File: config.mk
export PLATFORM = asap7
export DESIGN_NAME = cute_lock_state_gate
export DESIGN_NICKNAME = d
export VERILOG_FILES = /design/src/rtl/cute_lock_pkg.sv /design/src/rtl/cute_lock_sched.sv /design/src/rtl/cute_lock_state_gate.sv
export SDC_FILE = /design/constraint.sdc
export NUM_CORES = 1
export LEC_CHECK = 0
export ABC_AREA = 1
export BUFFER_PORTS_ARGS = -buffer_cell BUFx2_ASAP7_75t_R
export CAP_MARGIN = 20
export CORE_MARGIN = 0.5
export CORE_UTILIZATION = 50
export CORNER = WC
export DETAILED_ROUTE_END_ITERATION = 6
export GPL_TIMING_DRIVEN = 0
export PLACE_DENSITY = 0.84
export SKIP_CTS_REPAIR_TIMING = 1
export SYNTH_ARGS = -nofsm -noshare
export SYNTH_HDL_FRONTEND = slang
export SYNTH_SLANG_ARGS = --single-unit
File: constraint.sdc
# times in ps, capacitances in fF
create_clock -name clk -period 390 [get_ports clk]
set_clock_uncertainty 10 [all_clocks]
set_input_delay 39 -clock clk [delete_from_list [all_inputs] [get_ports clk]]
set_output_delay 39 -clock clk [all_outputs]
set_load 1 [all_outputs]
File: src/rtl/cute_lock_pkg.sv
// Shared helpers for the cute_lock family of time-varying key gates:
// index-width helper, packed slot-field extraction, default key/trap tables
// and the error-counter saturation value.
package cute_lock_pkg;

  // Widest packed key/trap table and widest single field the helpers handle.
  localparam int unsigned PACK_MAX  = 1024;
  localparam int unsigned FIELD_MAX = 64;

  // Default two-slot schedule: slot 0 key 11 / trap 20, slot 1 key 29 / trap 1.
  localparam logic [9:0] DEF_KEY_VALUES  = {5'd29, 5'd11};
  localparam logic [9:0] DEF_TRAP_STATES = {5'd1, 5'd20};
  localparam int unsigned DEF_ERR_W      = 8;

  // Index width with a floor of one bit so single-entry tables still get a port.
  function automatic int unsigned idx_width(input int unsigned n);
    if (n <= 1) return 1;
    return $clog2(n);
  endfunction

  // Field idx of width w from a packed table; callers truncate to w bits.
  function automatic logic [FIELD_MAX-1:0] slot_field(input logic [PACK_MAX-1:0] pack,
                                                      input int unsigned idx,
                                                      input int unsigned w);
    return FIELD_MAX'(pack >> (idx * w));
  endfunction

  function automatic logic [FIELD_MAX-1:0] key_field(input logic [PACK_MAX-1:0] keys,
                                                     input int unsigned idx,
                                                     input int unsigned key_w);
    return slot_field(keys, idx, key_w);
  endfunction

  function automatic logic [FIELD_MAX-1:0] trap_field(input logic [PACK_MAX-1:0] traps,
                                                      input int unsigned idx,
                                                      input int unsigned state_w);
    return slot_field(traps, idx, state_w);
  endfunction

  // All-ones value of a w-bit counter (w up to FIELD_MAX).
  function automatic logic [FIELD_MAX-1:0] err_sat(input int unsigned w);
    return (FIELD_MAX'(1) << w) - FIELD_MAX'(1);
  endfunction

endpackage

File: src/rtl/cute_lock_sched.sv
// Key-slot scheduler: SLOT_LEN clocks per slot, NUM_KEYS slots per period.
// Free-running after reset; shared by other locked benchmarks.
module cute_lock_sched
  import cute_lock_pkg::*;
#(
  parameter int unsigned NUM_KEYS = 2,
  parameter int unsigned SLOT_LEN = 2
) (
  input  logic                          clk,
  input  logic                          rst_n,
  output logic [idx_width(NUM_KEYS)-1:0] slot_idx
);

  localparam int unsigned IDX_W = idx_width(NUM_KEYS);
  localparam int unsigned CNT_W = idx_width(SLOT_LEN);
  localparam logic [CNT_W-1:0] CNT_LAST = CNT_W'(SLOT_LEN - 1);
  localparam logic [IDX_W-1:0] IDX_LAST = IDX_W'(NUM_KEYS - 1);

  logic [CNT_W-1:0] slot_cnt_q, slot_cnt_d;
  logic [IDX_W-1:0] slot_idx_q, slot_idx_d;

  // Count within the slot; on wrap step to the next slot, wrapping the period.
  always_comb begin
    slot_cnt_d = slot_cnt_q + 1'b1;
    slot_idx_d = slot_idx_q;
    if (slot_cnt_q == CNT_LAST) begin
      slot_cnt_d = '0;
      slot_idx_d = (slot_idx_q == IDX_LAST) ? '0 : slot_idx_q + 1'b1;
    end
  end

  // Schedule registers; reset restarts at slot 0, count 0.
  always_ff @(posedge clk or negedge rst_n) begin
    if (!rst_n) begin
      slot_cnt_q <= '0;
      slot_idx_q <= '0;
    end else begin
      slot_cnt_q <= slot_cnt_d;
      slot_idx_q <= slot_idx_d;
    end
  end

  assign slot_idx = slot_idx_q;

endmodule

File: src/rtl/cute_lock_state_gate.sv
// Time-varying key gate used as the present-state register of a host FSM.
// nx_state is accepted only while keyinput matches the active slot's key;
// otherwise the register loads that slot's trap state and err_cnt counts up.
// Optional macro LOCK_STICKY_EN: first mismatch latches locked_out and pins
// pr_state to trap values until reset.
module cute_lock_state_gate
  import cute_lock_pkg::*;
#(
  parameter int unsigned                   STATE_W     = 5,
  parameter int unsigned                   KEY_W       = 5,
  parameter int unsigned                   NUM_KEYS    = 2,
  parameter int unsigned                   SLOT_LEN    = 2,
  parameter logic [NUM_KEYS*KEY_W-1:0]     KEY_VALUES  = DEF_KEY_VALUES,
  parameter logic [NUM_KEYS*STATE_W-1:0]   TRAP_STATES = DEF_TRAP_STATES,
  parameter logic [STATE_W-1:0]            RESET_STATE = STATE_W'(1),
  parameter int unsigned                   ERR_W       = DEF_ERR_W
) (
  input  logic                            clk,
  input  logic                            rst_n,
  input  logic [KEY_W-1:0]                keyinput,
  input  logic [STATE_W-1:0]              nx_state,
  output logic [STATE_W-1:0]              pr_state,
  output logic [idx_width(NUM_KEYS)-1:0]  slot_idx,
  output logic                            key_ok,
  output logic [ERR_W-1:0]                err_cnt,
  output logic                            locked_out
);

  localparam int unsigned IDX_W = idx_width(NUM_KEYS);
  localparam int unsigned TAB_N = 2 ** IDX_W;
  localparam logic [PACK_MAX-1:0] KEY_PACK  = PACK_MAX'(KEY_VALUES);
  localparam logic [PACK_MAX-1:0] TRAP_PACK = PACK_MAX'(TRAP_STATES);
  localparam logic [ERR_W-1:0]    ERR_SAT   = ERR_W'(err_sat(ERR_W));

  // Tables are padded to a power of two so any slot_idx value indexes a
  // defined entry; padding slots mirror slot 0 and are never scheduled.
  logic [KEY_W-1:0]   key_tab  [TAB_N];
  logic [STATE_W-1:0] trap_tab [TAB_N];

  for (genvar i = 0; i < TAB_N; i++) begin : g_tab
    localparam int unsigned SRC = (i < NUM_KEYS) ? i : 0;
    assign key_tab[i]  = KEY_W'(key_field(KEY_PACK, SRC, KEY_W));
    assign trap_tab[i] = STATE_W'(trap_field(TRAP_PACK, SRC, STATE_W));
  end

  cute_lock_sched #(
    .NUM_KEYS (NUM_KEYS),
    .SLOT_LEN (SLOT_LEN)
  ) u_sched (
    .clk      (clk),
    .rst_n    (rst_n),
    .slot_idx (slot_idx)
  );

  logic [STATE_W-1:0] pr_state_q, pr_state_d;
  logic [ERR_W-1:0]   err_cnt_q, err_cnt_d;
  logic [STATE_W-1:0] trap_state;

  assign key_ok     = (keyinput == key_tab[slot_idx]);
  assign trap_state = trap_tab[slot_idx];

`ifdef LOCK_STICKY_EN
  logic locked_q, locked_d;

  // Gate the next state: trap on mismatch or once locked; count mismatches.
  always_comb begin
    pr_state_d = key_ok ? nx_state : trap_state;
    err_cnt_d  = err_cnt_q;
    locked_d   = locked_q | ~key_ok;
    if (locked_q) pr_state_d = trap_state;
    if (!key_ok && (err_cnt_q != ERR_SAT)) err_cnt_d = err_cnt_q + 1'b1;
  end

  // Sticky lock register; only reset clears it.
  always_ff @(posedge clk or negedge rst_n) begin
    if (!rst_n) locked_q <= 1'b0;
    else        locked_q <= locked_d;
  end

  assign locked_out = locked_q;
`else
  // Gate the next state: trap on mismatch; count mismatches.
  always_comb begin
    pr_state_d = key_ok ? nx_state : trap_state;
    err_cnt_d  = err_cnt_q;
    if (!key_ok && (err_cnt_q != ERR_SAT)) err_cnt_d = err_cnt_q + 1'b1;
  end

  assign locked_out = 1'b0;
`endif

  // Present-state and error-counter registers.
  always_ff @(posedge clk or negedge rst_n) begin
    if (!rst_n) begin
      pr_state_q <= RESET_STATE;
      err_cnt_q  <= '0;
    end else begin
      pr_state_q <= pr_state_d;
      err_cnt_q  <= err_cnt_d;
    end
  end

  assign pr_state = pr_state_q;
  assign err_cnt  = err_cnt_q;

endmodule

File: asap7_excerpts/config.mk
# From asap7/config.mk (excerpt)
# A value set with ?= is a default, which the design's own settings replace.
export DONT_USE_CELLS          = *x1p*_ASAP7* *xp*_ASAP7*
export DONT_USE_CELLS          += SDF* ICG*
export MIN_ROUTING_LAYER       ?= M2
export MIN_CLK_ROUTING_LAYER   ?= M4
export MAX_ROUTING_LAYER       ?= M7
File: asap7_excerpts/tech.lef
# From asap7/lef/asap7_tech_1x_201209.lef (excerpt)
LAYER M2
  TYPE ROUTING ;
  DIRECTION HORIZONTAL ;
  WIDTH 0.018 ;
  PITCH 0.045 0.036 ;
END M2
LAYER M3
  TYPE ROUTING ;
  DIRECTION VERTICAL ;
  PITCH 0.036 ;
  WIDTH 0.018 ;
END M3
LAYER M4
  TYPE ROUTING ;
  DIRECTION HORIZONTAL ;
  PITCH 0.048 ;
  WIDTH 0.024 ;
END M4
LAYER M5
  TYPE ROUTING ;
  DIRECTION VERTICAL ;
  PITCH 0.048 ;
  WIDTH 0.024 ;
END M5
LAYER M6
  TYPE ROUTING ;
  DIRECTION HORIZONTAL ;
  PITCH 0.064 ;
  WIDTH 0.032 ;
END M6
LAYER M7
  TYPE ROUTING ;
  DIRECTION VERTICAL ;
  PITCH 0.064 ;
  WIDTH 0.032 ;
  TYPE ROUTING ;
  DIRECTION VERTICAL ;
END M7
# From asap7/lef/asap7sc7p5t_28_R_1x_220121a.lef (excerpt)
SITE asap7sc7p5t
  CLASS CORE ;
  SIZE 0.054 BY 0.270 ;
END asap7sc7p5t
File: asap7_excerpts/setRC.tcl
# From asap7/setRC.tcl (excerpt)
# kohm/um and fF/um, for estimates until the routed wires are extracted.
set_layer_rc -layer M2 -resistance 4.62311E-02 -capacitance 1.84542E-01
set_layer_rc -layer M3 -resistance 3.63251E-02 -capacitance 1.53955E-01
set_layer_rc -layer M4 -resistance 2.03083E-02 -capacitance 1.89434E-01
set_layer_rc -layer M5 -resistance 1.93005E-02 -capacitance 1.71593E-01
set_layer_rc -layer M6 -resistance 1.18619E-02 -capacitance 1.76146E-01
set_layer_rc -layer M7 -resistance 1.25311E-02 -capacitance 1.47030E-01
set_wire_rc -signal -resistance 3.23151E-02 -capacitance 1.73323E-01
set_wire_rc -clock -resistance 5.13971E-02 -capacitance 1.44549E-01
File: asap7_excerpts/cells.lib
/* Parts of the Liberty data used for synthesis and timing (excerpt, values as in the source).
   Cells: for some kinds of gate, the type with the most instances after synthesis of the first run.
   It also covers part of the worst setup path after layout of the first run. Some of that path's
   arcs have their delay table, with only the index points near the path's slews and loads. Further
   tables are examples, with their first few index points only. Units and nominal conditions, the
   same in each file, are given once. Everything else is left out. */
/* asap7/lib/NLDM/asap7sc7p5t_INVBUF_RVT_SS_nldm_220122.lib.gz */
library (asap7sc7p5t_INVBUF_RVT_SS_nldm_211120) {
  delay_model : table_lookup;
  capacitive_load_unit (1,ff);
  leakage_power_unit : "1pW";
  time_unit : "1ps";
  voltage_unit : "1V";
  nom_temperature : 100;
  nom_voltage : 0.63;
  operating_conditions (PVT_0P63V_100C) {
    process : 1;
    temperature : 100;
    voltage : 0.63;
  }
  lu_table_template (delay_template_7x7_x1) {
    variable_1 : input_net_transition;
    variable_2 : total_output_net_capacitance;
  }
  cell (BUFx12f_ASAP7_75t_R) {
    area : 0.26244;
    pin (Y) {
      direction : output;
      function : "A";
      timing () {
        related_pin : "A";
        timing_sense : positive_unate;
        timing_type : combinational;
        cell_fall (delay_template_7x7_x1) {
          index_1 ("20, 40, 80");
          index_2 ("5.76, 11.52, 23.04");
          values ( \
            "29.0593, 32.5401, 38.3437", \
            "35.9052, 39.4659, 45.3064", \
            "45.8674, 49.6192, 55.7432" \
          );
        }
      }
    }
    pin (A) {
      direction : input;
      capacitance : 2.17579;
      rise_capacitance : 2.17579;
      fall_capacitance : 2.17482;
    }
  }
  cell (BUFx6f_ASAP7_75t_R) {
    area : 0.1458;
    pin (Y) {
      direction : output;
      function : "A";
      timing () {
        related_pin : "A";
        timing_sense : positive_unate;
        timing_type : combinational;
        cell_fall (delay_template_7x7_x1) {
          index_1 ("10, 20");
          index_2 ("2.88, 5.76");
          values ( \
            "25.3251, 28.6431", \
            "28.8082, 32.1925" \
          );
        }
      }
    }
    pin (A) {
      direction : input;
      capacitance : 1.11924;
      rise_capacitance : 1.11924;
      fall_capacitance : 1.11802;
    }
  }
  cell (INVx1_ASAP7_75t_R) {
    area : 0.04374;
    leakage_power () {
      value : 707.158;
    }
    pin (Y) {
      direction : output;
      function : "!A";
    }
    pin (A) {
      direction : input;
      capacitance : 0.578766;
      rise_capacitance : 0.578766;
      fall_capacitance : 0.578112;
    }
  }
}
/* asap7/lib/NLDM/asap7sc7p5t_OA_RVT_SS_nldm_211120.lib.gz */
library (asap7sc7p5t_OA_RVT_SS_nldm_211120) {
  power_lut_template (power_template_7x7_x1) {
    variable_1 : input_transition_time;
    variable_2 : total_output_net_capacitance;
  }
  cell (OAI21x1_ASAP7_75t_R) {
    area : 0.11664;
    leakage_power () {
      value : 1909.21;
    }
    pin (Y) {
      direction : output;
      function : "(!A1 * !A2) + (!B)";
      internal_power () {
        related_pin : "B";
        when : "(!A1 * A2)";
        rise_power (power_template_7x7_x1) {
          index_1 ("5, 10, 20");
          index_2 ("0.72, 1.44");
          values ( \
            "0.260313, 0.26357", \
            "0.255686, 0.258936", \
            "0.249446, 0.253824" \
          );
        }
      }
    }
    pin (A1) {
      direction : input;
      capacitance : 1.02824;
      rise_capacitance : 1.02824;
      fall_capacitance : 1.01848;
    }
    pin (A2) {
      direction : input;
      capacitance : 0.874367;
      rise_capacitance : 0.874367;
      fall_capacitance : 0.872499;
    }
    pin (B) {
      direction : input;
      capacitance : 1.16756;
      rise_capacitance : 1.16664;
      fall_capacitance : 1.16756;
    }
  }
}
/* asap7/lib/NLDM/asap7sc7p5t_SEQ_RVT_SS_nldm_220123.lib */
library (asap7sc7p5t_SEQ_RVT_SS_nldm_220123) {
  lu_table_template (delay_template_7x7) {
    variable_1 : input_net_transition;
    variable_2 : total_output_net_capacitance;
  }
  power_lut_template (passive_power_template_7x1) {
    variable_1 : input_transition_time;
  }
  cell (DFFASRHQNx1_ASAP7_75t_R) {
    area : 0.37908;
    leakage_power () {
      value : 4004.39;
    }
    pin (QN) {
      direction : output;
      function : "IQN";
      timing () {
        related_pin : "CLK";
        timing_sense : non_unate;
        timing_type : rising_edge;
        cell_fall (delay_template_7x7) {
          index_1 ("20, 40, 80");
          index_2 ("1.44, 2.88");
          values ( \
            "95.2297, 109.433", \
            "102.134, 116.347", \
            "113.186, 127.4" \
          );
        }
      }
    }
    pin (CLK) {
      direction : input;
      capacitance : 0.433982;
      rise_capacitance : 0.433982;
      fall_capacitance : 0.433396;
      internal_power () {
        when : "(!D * !RESETN * !SETN * !QN)";
        rise_power (passive_power_template_7x1) {
          index_1 ("5, 10");
          values ( \
            "0.212268, 0.210696" \
          );
        }
      }
    }
    pin (D) {
      direction : input;
      capacitance : 0.527811;
      rise_capacitance : 0.527811;
      fall_capacitance : 0.521693;
    }
    pin (RESETN) {
      direction : input;
      capacitance : 0.704025;
      rise_capacitance : 0.704025;
      fall_capacitance : 0.701066;
    }
    pin (SETN) {
      direction : input;
      capacitance : 1.02641;
      rise_capacitance : 1.02641;
      fall_capacitance : 1.0259;
    }
    ff (IQN,IQNN) {
      clear : "!SETN";
      clocked_on : "CLK";
      next_state : "!D";
      preset : "!RESETN";
    }
  }
}
/* asap7/lib/NLDM/asap7sc7p5t_SIMPLE_RVT_SS_nldm_211120.lib.gz */
library (asap7sc7p5t_SIMPLE_RVT_SS_nldm_211120) {
  lu_table_template (delay_template_7x7_x1) {
    variable_1 : input_net_transition;
    variable_2 : total_output_net_capacitance;
  }
  cell (AND2x2_ASAP7_75t_R) {
    area : 0.08748;
    pin (Y) {
      direction : output;
      function : "(A * B)";
      timing () {
        related_pin : "A";
        timing_sense : positive_unate;
        timing_type : combinational;
        cell_rise (delay_template_7x7_x1) {
          index_1 ("10, 20, 40");
          index_2 ("1.44, 2.88");
          values ( \
            "29.7593, 35.4373", \
            "32.3821, 38.0424", \
            "37.2507, 42.8406" \
          );
        }
      }
    }
    pin (A) {
      direction : input;
      capacitance : 0.447496;
      rise_capacitance : 0.447496;
      fall_capacitance : 0.437154;
    }
    pin (B) {
      direction : input;
      capacitance : 0.490388;
      rise_capacitance : 0.489888;
      fall_capacitance : 0.490388;
    }
  }
  cell (NAND2x1_ASAP7_75t_R) {
    area : 0.08748;
    leakage_power () {
      value : 1019.9;
    }
    pin (Y) {
      direction : output;
      function : "(!A) + (!B)";
      timing () {
        related_pin : "A";
        timing_sense : negative_unate;
        timing_type : combinational;
        cell_rise (delay_template_7x7_x1) {
          index_1 ("20, 40, 80");
          index_2 ("0.72, 1.44, 2.88");
          values ( \
            "20.3222, 25.1208, 34.5319", \
            "27.0473, 32.5429, 42.1174", \
            "36.5192, 44.0199, 56.3233" \
          );
        }
      }
    }
    pin (A) {
      direction : input;
      capacitance : 0.924899;
      rise_capacitance : 0.924899;
      fall_capacitance : 0.89242;
    }
    pin (B) {
      direction : input;
      capacitance : 0.924444;
      rise_capacitance : 0.924352;
      fall_capacitance : 0.924444;
    }
  }
  cell (NOR2x2_ASAP7_75t_R) {
    area : 0.1458;
    pin (Y) {
      direction : output;
      function : "(!A * !B)";
      timing () {
        related_pin : "A";
        timing_sense : negative_unate;
        timing_type : combinational;
        cell_fall (delay_template_7x7_x1) {
          index_1 ("20, 40");
          index_2 ("1.44, 2.88, 5.76");
          values ( \
            "17.3394, 21.0261, 28.1682", \
            "23.4837, 28.217, 35.8655" \
          );
        }
      }
    }
    pin (A) {
      direction : input;
      capacitance : 1.81013;
      rise_capacitance : 1.75854;
      fall_capacitance : 1.81013;
    }
    pin (B) {
      direction : input;
      capacitance : 1.92722;
      rise_capacitance : 1.92722;
      fall_capacitance : 1.9247;
    }
  }
}
Word-level counts from Yosys, hierarchy flattened
Index checks and enable logic that the tools add are counted.

cells by class
  $add $sub $neg = 3
  bitwise gates (word level) = 1
  mux-type cells = 9
  eq/ne operators = 2
  $lt $le $gt $ge = 1
  reduce and logical (&&, ||, !) cells = 2

operators by type and width
  cell                 number
  $mux 5               7
  $add 8x1->8 const B  1
  $ne 8x8->1 const B   1
  $eq 5x5->1           1
  $add 1x1->1 const B  2
  $ge 2x2->1 const B   1
  $mux 1               2
  $not 1->2            1
  $logic_and 1x1->1    1
  $logic_not 1->1      1

word-level totals
  output and inout port bits = 16
  flip-flop bits (word level) = 15
  word-level logic and storage cells = 22

Logic depth before layout (Yosys ltp)
Gate-level depths: netlist of the first run.

  depth in word-level cells = 7
  mapped depth = 7
  gate-level depth less buffers = 7

Modules after synthesis
A second synthesis of the first run with hierarchy kept.

second synthesis, totals
  cells, all modules = 91
  area total of the unflattened synthesis = 12.962 um^2

modules (own cells, without submodules)
  module                sequential area each (um^2)  area each (um^2)  times used  cells an instance
  cute_lock_state_gate  4.928                        11.941            1           86
  cute_lock_sched       0.758                        1.021             1           5

Least setup slack after synthesis of the first run
Ideal clock, no wire load.

  kind = register -> register
  from = register err_cnt_q[2], in the netlist err_cnt[2]
  to = register err_cnt_q[4], in the netlist err_cnt[4]
  library setup time = 36.6 ps
  path slack = 45.8 ps
  stages on the path, launching flop included = 5
  data arrival time = 297.6 ps
  clock period less this slack = 344.2 ps
  cell sequence = DFFASRHQNx1 -> NOR3x1 -> NAND2x1 -> NOR3x1 -> NOR2x1

between the ends
  longest elaborated chain between the ends = 2
  elaborated cells on any way between the ends = 3

RTL lines
  element                                                              line                        RTL
  start: declaration                                                   cute_lock_state_gate.sv:56  logic [ERR_W-1:0] err_cnt_q, err_cnt_d;
  start signal: assignment                                             cute_lock_state_gate.sv:99  err_cnt_q <= err_cnt_d;
  parallel branches: the longest is 2 deep, another holds $add 8x1->8  --

Several ways; the timed one is not identified.
A chain may end at the register's enable or synchronous reset.

Worst setup path after layout of the first run
  from = register u_sched.slot_idx_q, in the netlist u_sched.slot_idx
  to = output port key_ok

between the ends
  longest elaborated chain between the ends = 5

RTL lines
  element                                     line                        RTL
  start: declaration                          cute_lock_sched.sv:20       logic [IDX_W-1:0] slot_idx_q, slot_idx_d;
  start signal: assignment                    cute_lock_sched.sv:39       slot_idx_q <= slot_idx_d;
  $not 1->2 (not written as such)             cute_lock_state_gate.sv:59  assign key_ok = (keyinput == key_tab[slot_idx]);
  $mux 5 (not written as such) (3 in series)  cute_lock_state_gate.sv:59
  $eq 5x5->1                                  cute_lock_state_gate.sv:59
  end: declaration                            cute_lock_state_gate.sv:24  output logic key_ok,

Every way passes these cells. The select of a mux whose other input is x is not followed.

Use of the excerpt's cells after synthesis of the first run
instances and area
  library cell      number  area of all instances (um^2)
  DFFASRHQNx1       15      5.686
  INVx1             15      0.656
  OAI21x1           12      1.400
  NAND2x1           5       0.437
  NOR2x2            4       0.583
  AND2x2            2       0.175
  BUFx12f           1       0.262
  other types (17)  34      4.272
  total             88      13.472

Slew, load and delay along the final worst setup path of the first run
Extracted parasitics: loads include the wires, and delays are computed at the effective capacitance, not at the whole load.

start of the path
  kind = register -> output
  launch clock arrival = 66.5 ps

arc by arc
  library cell  timing arc  edge in and out  input wire delay (ps)  slew at the input (ps)  fanout  output load (fF)  cell delay (ps)
  DFFASRHQNx1   CLK to QN   rise to fall     0.0                    48.1                    3       2.54              115.1
  NAND2x1       A to Y      fall to rise     0.2                    57.1                    2       1.07              34.1
  AND2x2        A to Y      rise to rise     0.1                    35.8                    1       1.84              37.7
  NOR2x2        A to Y      rise to fall     0.1                    21.6                    3       3.37              22.7
  BUFx12f       A to Y      fall to fall     0.2                    27.9                    6       4.67              30.9
  BUFx6f        A to Y      fall to fall     1.0                    12.5                    1       1.15              24.2

end of the path
  data arrival time = 333.0 ps
  data required time = 341.0 ps
  path slack = 8.0 ps

==> results of run 1 <==
-- registers in the layout, summed over array words and instances (netlist names) --
register            cells
err_cnt                 8
pr_state                5
u_sched.slot_cnt_q      1
u_sched.slot_idx        1
-- path summary, 6_finish.rpt --
check                                      to  slack, ps  cells past startpoint
hold reg to reg            u_sched.slot_cnt_q         66                      0
setup reg to reg                   err_cnt[4]         19                      4
setup / recovery                       key_ok          8                      5
hold / removal                    pr_state[3]          5                      3
max in group asynchronous         pr_state[0]        299                      3
min in group asynchronous          err_cnt[4]          9                      3
-- through the flow --
step	instance area [um^2]	worst slack, ps	cells	setup TNS [ps]
4_1_cts	17.4	-34.5	170	-34.5
3_5_place_dp	17.1	27.3	166	0
3_3_place_gp	17.1	29.0	166	0
5_1_grt	18.7	-4.83	187	-4.83
6_report	18.7	7.97	187	0
2_1_floorplan	14.1	45.8	102	0
-- worst max-delay path, stage by stage, from the launching register on --
cell and delay, ps:
DFFASRHQNx1 115, NAND2x1 34, AND2x2 38, NOR2x2 23, BUFx12f 31, BUFx6f 24
-- per-layer routing --
metal / part of all wire [%] / vias to the layer above / wire, um / global-route usage, %
M5: 3.3 / 0 / 7 / 3.62
M7: 0 / - / 0 / 0
M1: - / 369 / - / -
M6: 0 / 0 / 0 / 0
M2: 35 / 494 / 74 / 17.1
M4: 10 / 17 / 22 / 1.99
M3: 51 / 63 / 107 / 14.9
-- layout make-up --
cell class | count | area (um^2) | area share [%]
Tap cell | 38 | 1.11 | 5.92
Clock inverter | 1 | 0.0875 | 0.468
Tie cell | 16 | 0.700 | 3.74
Timing Repair Buffer | 43 | 3.21 | 17.1
Multi-Input combinational cell | 52 | 6.47 | 34.6
Clock buffer | 3 | 0.219 | 1.17
Buffer | 2 | 0.335 | 1.79
Inverter | 17 | 0.889 | 4.75
Sequential cell | 15 | 5.69 | 30.4
-- logic make-up (layout without fill, tap and decap cells) --
kind of cell    after synthesis  after routing  synth area share [%]
simple gates                 27             27                  24.4
buf+inv                      19             66                  9.09
compound gates               18             18                  15.2
flops                        15             15                  42.2
xor+xnor                      7              7                  8.55
other cells                   2             16                 0.649
-- cell usage in the layout, fill, tap and decap left out, drive strengths merged --
cell	instances
AOI21	4
NOR2	9
AND3	2
XNOR2	1
OAI21	12
AO21	2
DFFASRHQN	15
INV	18
OR2	1
NAND2	7
TIELO	1
TIEHI	15
AND2	2
NOR3	3
XOR2	6
NAND3	3
BUF	48
-- power groups by stage --
stage               combinational, uW  clock, uW  sequential [uW]
floorplan                        60.4          0             57.7
global placement                 74.9          0             58.5
detailed placement               75.5          0             58.8
CTS                              75.8       20.3             57.8
global route                     80.8       21.6             58.5
finish                           76.7       20.0             57.7
==> results.md, run 1 <==
- Status: complete, no violations
- Die ar.: 38.3 um^2
- Reg-to-reg startpoint: err_cnt[2]
- Worst Path Required: 341 ps
- Yosys top cell area share: 42.2%
- Remaining antenna violation count after routing: 0
- Num ports: 28
- # DRC: 0
- CTS Buf Count: 3
- Commonest cells post-synth: DFFASRHQNx1 (15), INVx1 (15), OAI21x1 (12)
- Cell Int Power: 88.7 uW
- H-tree levels: 1
- Vias in the first global route: 853
- Root buffer cell: BUFx2
- Wirelength per Cell: 1.13 um
- Hold Crit Class: in -> reg
- Area leader, netlist: DFFASRHQNx1
- Post-synth top flop: DFFASRHQNx1
- Power per Cell Area: 8250 nW/um^2
- CP arrival: 333 ps
- # port buffers: 26
- Fmax: 2.62 GHz
- FP Rows: 19
- Max-slew violations: 0
- Post-synth cell types: 24
- CTS clk-pin slew, worst paths: 48 ps
- CTS tree: done
- Overflow after GRT: 0
- Vias per std cell: 5.04
- Post-synthesis sequential area ratio: 42.2%
- Final Power: 154 uW
- Switching share of power: 42.4%
- Mapped cell area: 13.5 um^2
- Power share of the combinational group: 49.7%
- Hold Crit Start: nx_state[3]
- Setup Viol. Count Final: 0
- Hold Fails Final Rpt: 0
- Cells after synthesis: 88
- Synth Register Bits: 15
- Sw power: 65.4 uW
- Largest net degree at the start of global routing: 16
- Mean post-synth cell area: 0.153 um^2
- Fin crit share: 98.0%
- Fill cell count: 140
- Crit Path Max Fanout: 6
- RSZ-0062 raised after global routing: true
- Max Buffers Root-to-Sink: 2
- Clock network power share: 12.9%
- Worst VDD drop: 0.00561 V
- Post-DP HPWL: 159 um
- # diodes: 0
- Static leakage: 0.200 uW
- Kind of critical path: reg -> out
- Chip height: 6.19 um
- Max-cap violations: 0
- Area growth syn-to-layout: 38.9%
- Final min period: 382 ps
- YS warnings: 1
- Share of cells above drive strength 1: 44.3%
- Core area: 26.3 um^2
- Starting density of the core: 51.2%
- Setup crit start kind: flip-flop
- Final hold slack: 4.64 ps
- Worst skew pair latency: 67 ps
- Global-route wire length before repair: 340 um
- Via count: 943
- Sink Count: 15
- Final design utilization: 71.1%
- Final WL: 211 um
- Slew headroom: 63.3%
- Worst slew pin tran: 117 ps
- Nets: 162
- Die X: 6.19 um
- Reg power frac: 37.4%
- Placer Congestion: 0.521
- Iter 0 DRT Violations: 1
- Total track usage: 7.57%
- CP Capture Type: output pin
- Critical path origin: u_sched.slot_idx
- Drt first pass iters: 2
- Top cells by area, synth: DFFASRHQNx1 (42%), OAI21x1 (10%), INVx1 (4.9%)
- Async SR Flop Fraction: 100%
No activity file was read; power rests on OpenSTA's default activity.
==> inputs of run 2 (changes only) <==
--- a/config.mk
+++ b/config.mk
@@ -13,8 +13,8 @@
 export CORNER = WC
 export DETAILED_ROUTE_END_ITERATION = 6
 export GPL_TIMING_DRIVEN = 0
+export MAX_ROUTING_LAYER = M5
 export PLACE_DENSITY = 0.84
-export SKIP_CTS_REPAIR_TIMING = 1
 export SYNTH_ARGS = -nofsm -noshare
 export SYNTH_HDL_FRONTEND = slang
 export SYNTH_SLANG_ARGS = --single-unit
==> run 2 against run 1 <==
- non-clock buffer count fell by 4
- sequential power about the same
- core utilization fell by 1.4 points
- first-iteration DRC count grew to 5.0 times the previous value
- global-route usage increased by 2.9 points
- via count grew 0.64%
- fmax rose by 1.1%
- sequential share of layout area increased by 0.60 points
- critical endpoint unchanged
- largest power group unchanged
- highest routed layer unchanged
==> results.md, run 2 (synthesis gave the netlist of run 1 again) <==
- Vias per std cell: 5.19 (+2.8%)
- Final min period: 378 ps (-4.26 ps)
- Worst VDD drop: 0.00602 V (+7.2%)
- Register area: 5.69 um^2 (unchanged)
- Share of cells above drive strength 1: 42.8% (-1.5 points)
- Total track usage: 10.5% (+2.9 points)
- Worst setup margin: 12.2 ps (+4.26 ps)
- # DRC: 0 (unchanged)
- Iter 0 DRT Violations: 5 (+4)
- Commonest non-fill, non-tap cell in the layout: BUFx2
- Worst slew pin tran: 116 ps (-1.79 ps)
- CP arrival: 329 ps (-4 ps)
- Num ports: 28 (unchanged)
- Post-DP HPWL: 159 um (unchanged)
- Die ar.: 38.3 um^2 (unchanged)
- Static leakage: 0.187 uW (-6.7%)
- # port buffers: 26 (unchanged)
- Area growth syn-to-layout: 36.1%
- H-tree levels: 1 (unchanged)
- Fin Setup TNS: 0 ps (unchanged)
- Crit Path Max Fanout: 3 (-3)
- Drt first pass iters: 2 (unchanged)
- Starting density of the core: 51.2% (unchanged)
- FP Rows: 19 (unchanged)
- Dpl ws: 27.2 ps (-0.0396 ps)
- Vias in the first global route: 899 (+5.4%)
- Via count: 949 (+0.64%)
- Max-slew violations: 0 (unchanged)
- Sink Count: 15 (unchanged)
- Hold Fails Final Rpt: 0 (unchanged)
- Worst Path Required: 341 ps (about the same)
- Setup Viol. Count Final: 0 (unchanged)
- Largest net degree at the start of global routing: 16 (unchanged)
- Multi-input logic area: 6.47 um^2 (unchanged)
- Overflow after GRT: 0 (unchanged)
- Chip height: 6.19 um (unchanged)
- Status: complete, no violations
- Setup crit start kind: flip-flop
- Power per Cell Area: 8410 nW/um^2 (+1.9%)
- Cts repair resizes: 0
- Root buffer cell: BUFx2
- # diodes: 0 (unchanged)
- Kind of critical path: reg -> out
- Core area: 26.3 um^2 (unchanged)
- CTS tree: done
- Final WL: 212 um (+0.47%)
- CTS Buf Count: 3 (unchanged)
- Die X: 6.19 um (unchanged)
- Number of flip-flops in the largest register: 8 (unchanged)
- Worst skew pair latency: 66 ps (about the same)
- Hold Crit Class: in -> reg
- CP Capture Type: output pin
- Slew headroom: 63.8% (+0.56 points)
- Fill cell count: 130 (-7.1%)
- RSZ-0062 raised after global routing: false
- Global-route wire length before repair: 360 um (+5.9%)
- CTS clk-pin slew, worst paths: 48 ps (about the same)
- Wirelength per Cell: 1.16 um (+2.7%)
- Max-cap violations: 0 (unchanged)
- Final hold slack: 5.25 ps (+0.610 ps)
- Remaining antenna violation count after routing: 0 (unchanged)
- Final design utilization: 69.7% (-1.4 points)
- Nets: 158 (-2.5%)
- Commonest cells after routing, fill and taps aside: BUFx2 (43), INVx1 (15), DFFASRHQNx1 (15), TIEHIx1 (15), OAI21x1 (12)
- Placer Congestion: 0.584 (+12%)
- Fin crit share: 96.9% (-1.1 points)
- Max Buffers Root-to-Sink: 2 (unchanged)
- Fmax: 2.65 GHz (+1.1%)
-- run 2: cell type report --
| class | count | area share (%) |
|---|---|---|
| Buffer | 2 | 1.83 |
| Clock buffer | 3 | 1.19 |
| Clock inverter | 1 | 0.477 |
| Inverter | 17 | 4.85 |
| Multi-Input combinational cell | 52 | 35.3 |
| Sequential cell | 15 | 31.0 |
| Tap cell | 38 | 6.04 |
| Tie cell | 16 | 3.82 |
| Timing Repair Buffer | 39 | 15.5 |
-- run 2: power breakdown --
part           switching [uW]  total, uW  internal, uW
sequential               13.3       57.8          44.5
clock                    12.9       20.1          7.24
combinational            39.4       76.3          36.8
-- run 2: timing repair --
item                                    CTS  global route
hold buffers                              7             1
hold endpoints to repair                 20             1
endpoints found under the setup margin    1             1
pin swaps                                 1             1
setup buffers                             4             1
-- run 2: metal layers --
metal / track usage (%) / part of all wire (%) / vias to the layer above / wire, um
M7: - / 0 / - / 0
M6: - / 0 / 0 / 0
M5: 3.86 / 3.8 / 0 / 8
M4: 1.64 / 9.9 / 17 / 21
M3: 15.8 / 50 / 62 / 105
M2: 18.6 / 36 / 509 / 77
M1: - / - / 361 / -
-- run 2: critical path, stage by stage (launching register included) --
cell	delay, ps
DFFASRHQNx1	115
NAND2x1	31
AND2x2	37
NOR2x2	22
BUFx12f	29
BUFx2	28
-- run 2: worst paths after layout --
| check | from | endpoint | slack, ps | cells past startpoint |
|---|---|---|---|---|
| max | u_sched.slot_idx | key_ok | 12 | 5 |
| min | nx_state[3] | pr_state[3] | 5 | 3 |
| max reg2reg | err_cnt[2] | err_cnt[4] | 22 | 4 |
| min reg2reg | u_sched.slot_cnt_q | u_sched.slot_cnt_q | 66 | 0 |
| max in group asynchronous | rst_n | pr_state[0] | 300 | 3 |
| min in group asynchronous | rst_n | err_cnt[7] | 7 | 3 |
-- run 2: metrics by stage --
| step | std cells | instance area, um^2 | power [uW] |
|---|---|---|---|
| 2_1_floorplan | 102 | 14.1 | 118 |
| 3_3_place_gp | 166 | 17.1 | 133 |
| 3_5_place_dp | 166 | 17.1 | 134 |
| 4_1_cts | 181 | 18.2 | 155 |
| 5_1_grt | 183 | 18.3 | 161 |
| 6_report | 183 | 18.3 | 154 |
==> inputs of run 3 (changes only) <==
--- a/config.mk
+++ b/config.mk
@@ -8,13 +8,15 @@
 export ABC_AREA = 1
 export BUFFER_PORTS_ARGS = -buffer_cell BUFx2_ASAP7_75t_R
 export CAP_MARGIN = 20
+export CELL_PAD_IN_SITES_DETAIL_PLACEMENT = 2
+export CELL_PAD_IN_SITES_GLOBAL_PLACEMENT = 2
 export CORE_MARGIN = 0.5
-export CORE_UTILIZATION = 50
+export CORE_UTILIZATION = 34
 export CORNER = WC
 export DETAILED_ROUTE_END_ITERATION = 6
 export GPL_TIMING_DRIVEN = 0
 export MAX_ROUTING_LAYER = M5
-export PLACE_DENSITY = 0.84
+export PLACE_DENSITY = 0.86
 export SYNTH_ARGS = -nofsm -noshare
 export SYNTH_HDL_FRONTEND = slang
 export SYNTH_SLANG_ARGS = --single-unit
==> run 3 against run 2 <==
- total power rose by 0.61%
- via count fell by 2.6%
- register-to-register slack barely moved
- flip-flop and latch count did not move
- combinational power rose by 2%
- routed wire length rose by 25%
- cell area rose by 1.6%
- hold slack improved by 2.5 ps
- core utilization fell by 21 points
- largest cell class unchanged
- largest power group unchanged
==> results.md, run 3 (synthesis gave the netlist of run 1 again) <==
- Status: complete, no violations
- Cts repair resizes: 0 (unchanged)
- Commonest cells after routing, fill and taps aside: BUFx2 (45), INVx1 (15), DFFASRHQNx1 (15), TIEHIx1 (15), OAI21x1 (12)
- # DRC: 0 (unchanged)
- CTS Buf Count: 3 (unchanged)
- Worst Path Required: 341 ps (about the same)
- FF-to-FF End: err_cnt[5]
- Worst slew pin tran: 113 ps (-3.05 ps)
- Worst VDD drop: 0.00245 V (-59%)
- Multi-input logic area: 6.47 um^2 (unchanged)
- Clock network power share: 12.5% (-0.5 points)
- Starting density of the core: 34.9% (-16 points)
- Cell Int Power: 89.4 uW (+1.1%)
- Crit Path Max Fanout: 5 (+2)
- Nets: 159 (+0.63%)
- Fill cell count: 274 (+110%)
- Max incr delay on CP: 113 ps (-2 ps)
- DR top layer: M5
- Worst skew pair latency: 64 ps (-3 ps)
- Overflow after GRT: 0 (unchanged)
- Reg2Reg Setup Slack: 22 ps (about the same)
- Final design utilization: 48.3% (-21 points)
- Drt first pass iters: 2 (unchanged)
- CTS tree: done
- Hold Fails Final Rpt: 0 (unchanged)
- Top delay family on crit path: flip-flops
- # diodes: 0 (unchanged)
- Chip height: 7.29 um (+18%)
- RSZ-0062 raised after global routing: false
- Wl on M2: 90 um (+17%)
- Power share of the combinational group: 50.3% (+0.8 points)
- Via count: 924 (-2.6%)
- CTS clk-pin slew, worst paths: 40 ps (-8 ps)
- Worst reg2reg path depth: 6 (+2)
- Fin Setup TNS: 0 ps (unchanged)
- Slew headroom: 64.8% (+0.95 points)
- Wirelength per Cell: 1.38 um (+19%)
- Setup crit start kind: flip-flop
- Vias in the first global route: 1036 (+15%)
- Commonest non-fill, non-tap cell in the layout: BUFx2
- Register area: 5.69 um^2 (unchanged)
- Num ports: 28 (unchanged)
- Largest net degree at the start of global routing: 15 (-1)
- Max Buffers Root-to-Sink: 2 (unchanged)
- WP buf/inv: 2 (unchanged)
- Max-slew violations: 0 (unchanged)
- Kind of critical path: reg -> out
- Area growth syn-to-layout: 38.3%
- M4 wire length: 13 um (-38%)
- Hold Crit Class: in -> async
- Reg power frac: 37.3% (-0.2 points)
- H-tree levels: 1 (unchanged)
- Sink Count: 15 (unchanged)
- # port buffers: 26 (unchanged)
- Number of flip-flops in the largest register: 8 (unchanged)
- Placer Congestion: 0.478 (-18%)
- Core area: 38.6 um^2 (+47%)
- CP cell instances: NAND2x1 > AND2x2 > NOR2x2 > BUFx12f > BUFx2
- Fin crit share: 96.0% (-0.86 points)
- Remaining antenna violation count after routing: 0 (unchanged)
- Reg-to-reg startpoint: err_cnt[0]
- CP max-delay cell: DFFASRHQNx1
- CP arrival: 325 ps (-3 ps)
- Switching share of power: 42.2% (-0.26 points)
- Post-DP HPWL: 199 um (+26%)
- Die ar.: 53.2 um^2 (+39%)
- Final min period: 374 ps (-3.34 ps)
- Sw power: 65.5 uW (about the same)
- FP Rows: 23 (+4)
- M3 Wirelength: 147 um (+40%)
- Global-route wire length before repair: 454 um (+26%)
- Vias per std cell: 4.81 (-7.2%)
- Die X: 7.29 um (+18%)
- Iter 0 DRT Violations: 2 (-3)
- Fmax: 2.67 GHz (+0.89%)
- Static leakage: 0.188 uW (+0.85%)
- CP Capture Type: output pin
- Root buffer cell: BUFx2
- Share of cells above drive strength 1: 43.2% (+0.39 points)
- Final WL: 264 um (+25%)
- Total track usage: 9.31% (-1.2 points)
- Setup Viol. Count Final: 0 (unchanged)
- Stages on worst setup path: 5 (unchanged)
- Max-cap violations: 0 (unchanged)
- Power per Cell Area: 8330 nW/um^2 (-0.97%)
==> run 3: changes by cell type in the layout (fill, tap and decap cells not counted) <==
cell | before | now
BUFx2 | 43 | 45
INVx4 | 2 | 1
==> run 3: how the worst max path moves through the flow <==
stage                                 from         end  slack (ps)
final                     u_sched.slot_idx      key_ok          16
after detailed placement        err_cnt[0]  err_cnt[5]          22
after global placement          err_cnt[1]  err_cnt[6]          27
after CTS                 u_sched.slot_idx      key_ok           2
after floorplan                 err_cnt[2]  err_cnt[4]          46
after global routing      u_sched.slot_idx      key_ok           2
==> run 3: cell type report <==
cell class | instances | area share (%)
well taps | 46 | 7.20
tie cells | 16 | 3.76
repair buffers | 40 | 15.6
multi-input cells | 52 | 34.7
flip-flops and latches | 15 | 30.5
plain buffers | 2 | 1.80
clock buffers | 4 | 1.56
inverters | 17 | 4.77
==> run 3: metal layers <==
layer / vias up / GRT usage (%)
M7: - / -
M6: 0 / -
M5: 0 / 3.05
M4: 20 / 1.97
M3: 38 / 16.6
M2: 503 / 12.9
M1: 363 / -
==> run 3: worst register-to-register path: stages, from the launching register on <==
cell and delay, ps:
DFFASRHQNx1 127, NOR2x2 46, NAND2x2 31, NOR3x2 43, NOR2x2 38, INVx4 24
OAI21x1 22
==> run 3: power by group through the flow <==
stage	Combinational [uW]	Sequential (uW)	Clock [uW]
floorplan	60.4	57.7	0
finish	78.0	57.8	19.3
CTS	78.8	58.0	20.0
global route	82.1	58.6	20.7
global placement	75.4	58.7	0
detailed placement	76.8	59.0	0
==> run 3: repair_timing <==
item                       CTS  global route
hold buffers                 9             0
pin swaps                    1             1
hold endpoints to repair    20             0
setup endpoints to repair    1             1
setup buffers                3             2
==> run 3: metrics by stage <==
step	total power (uW)	worst slack, ps	hold WS, ps	instances	area, um^2
after floorplan	118	45.8	-13.8	102	14.1
after global placement	134	27.1	48.4	174	17.3
after detailed placement	136	22.3	49.7	174	17.3
after CTS	157	1.70	6.64	190	18.5
after global routing	161	2.41	6.88	192	18.6
final	155	15.6	7.74	192	18.6
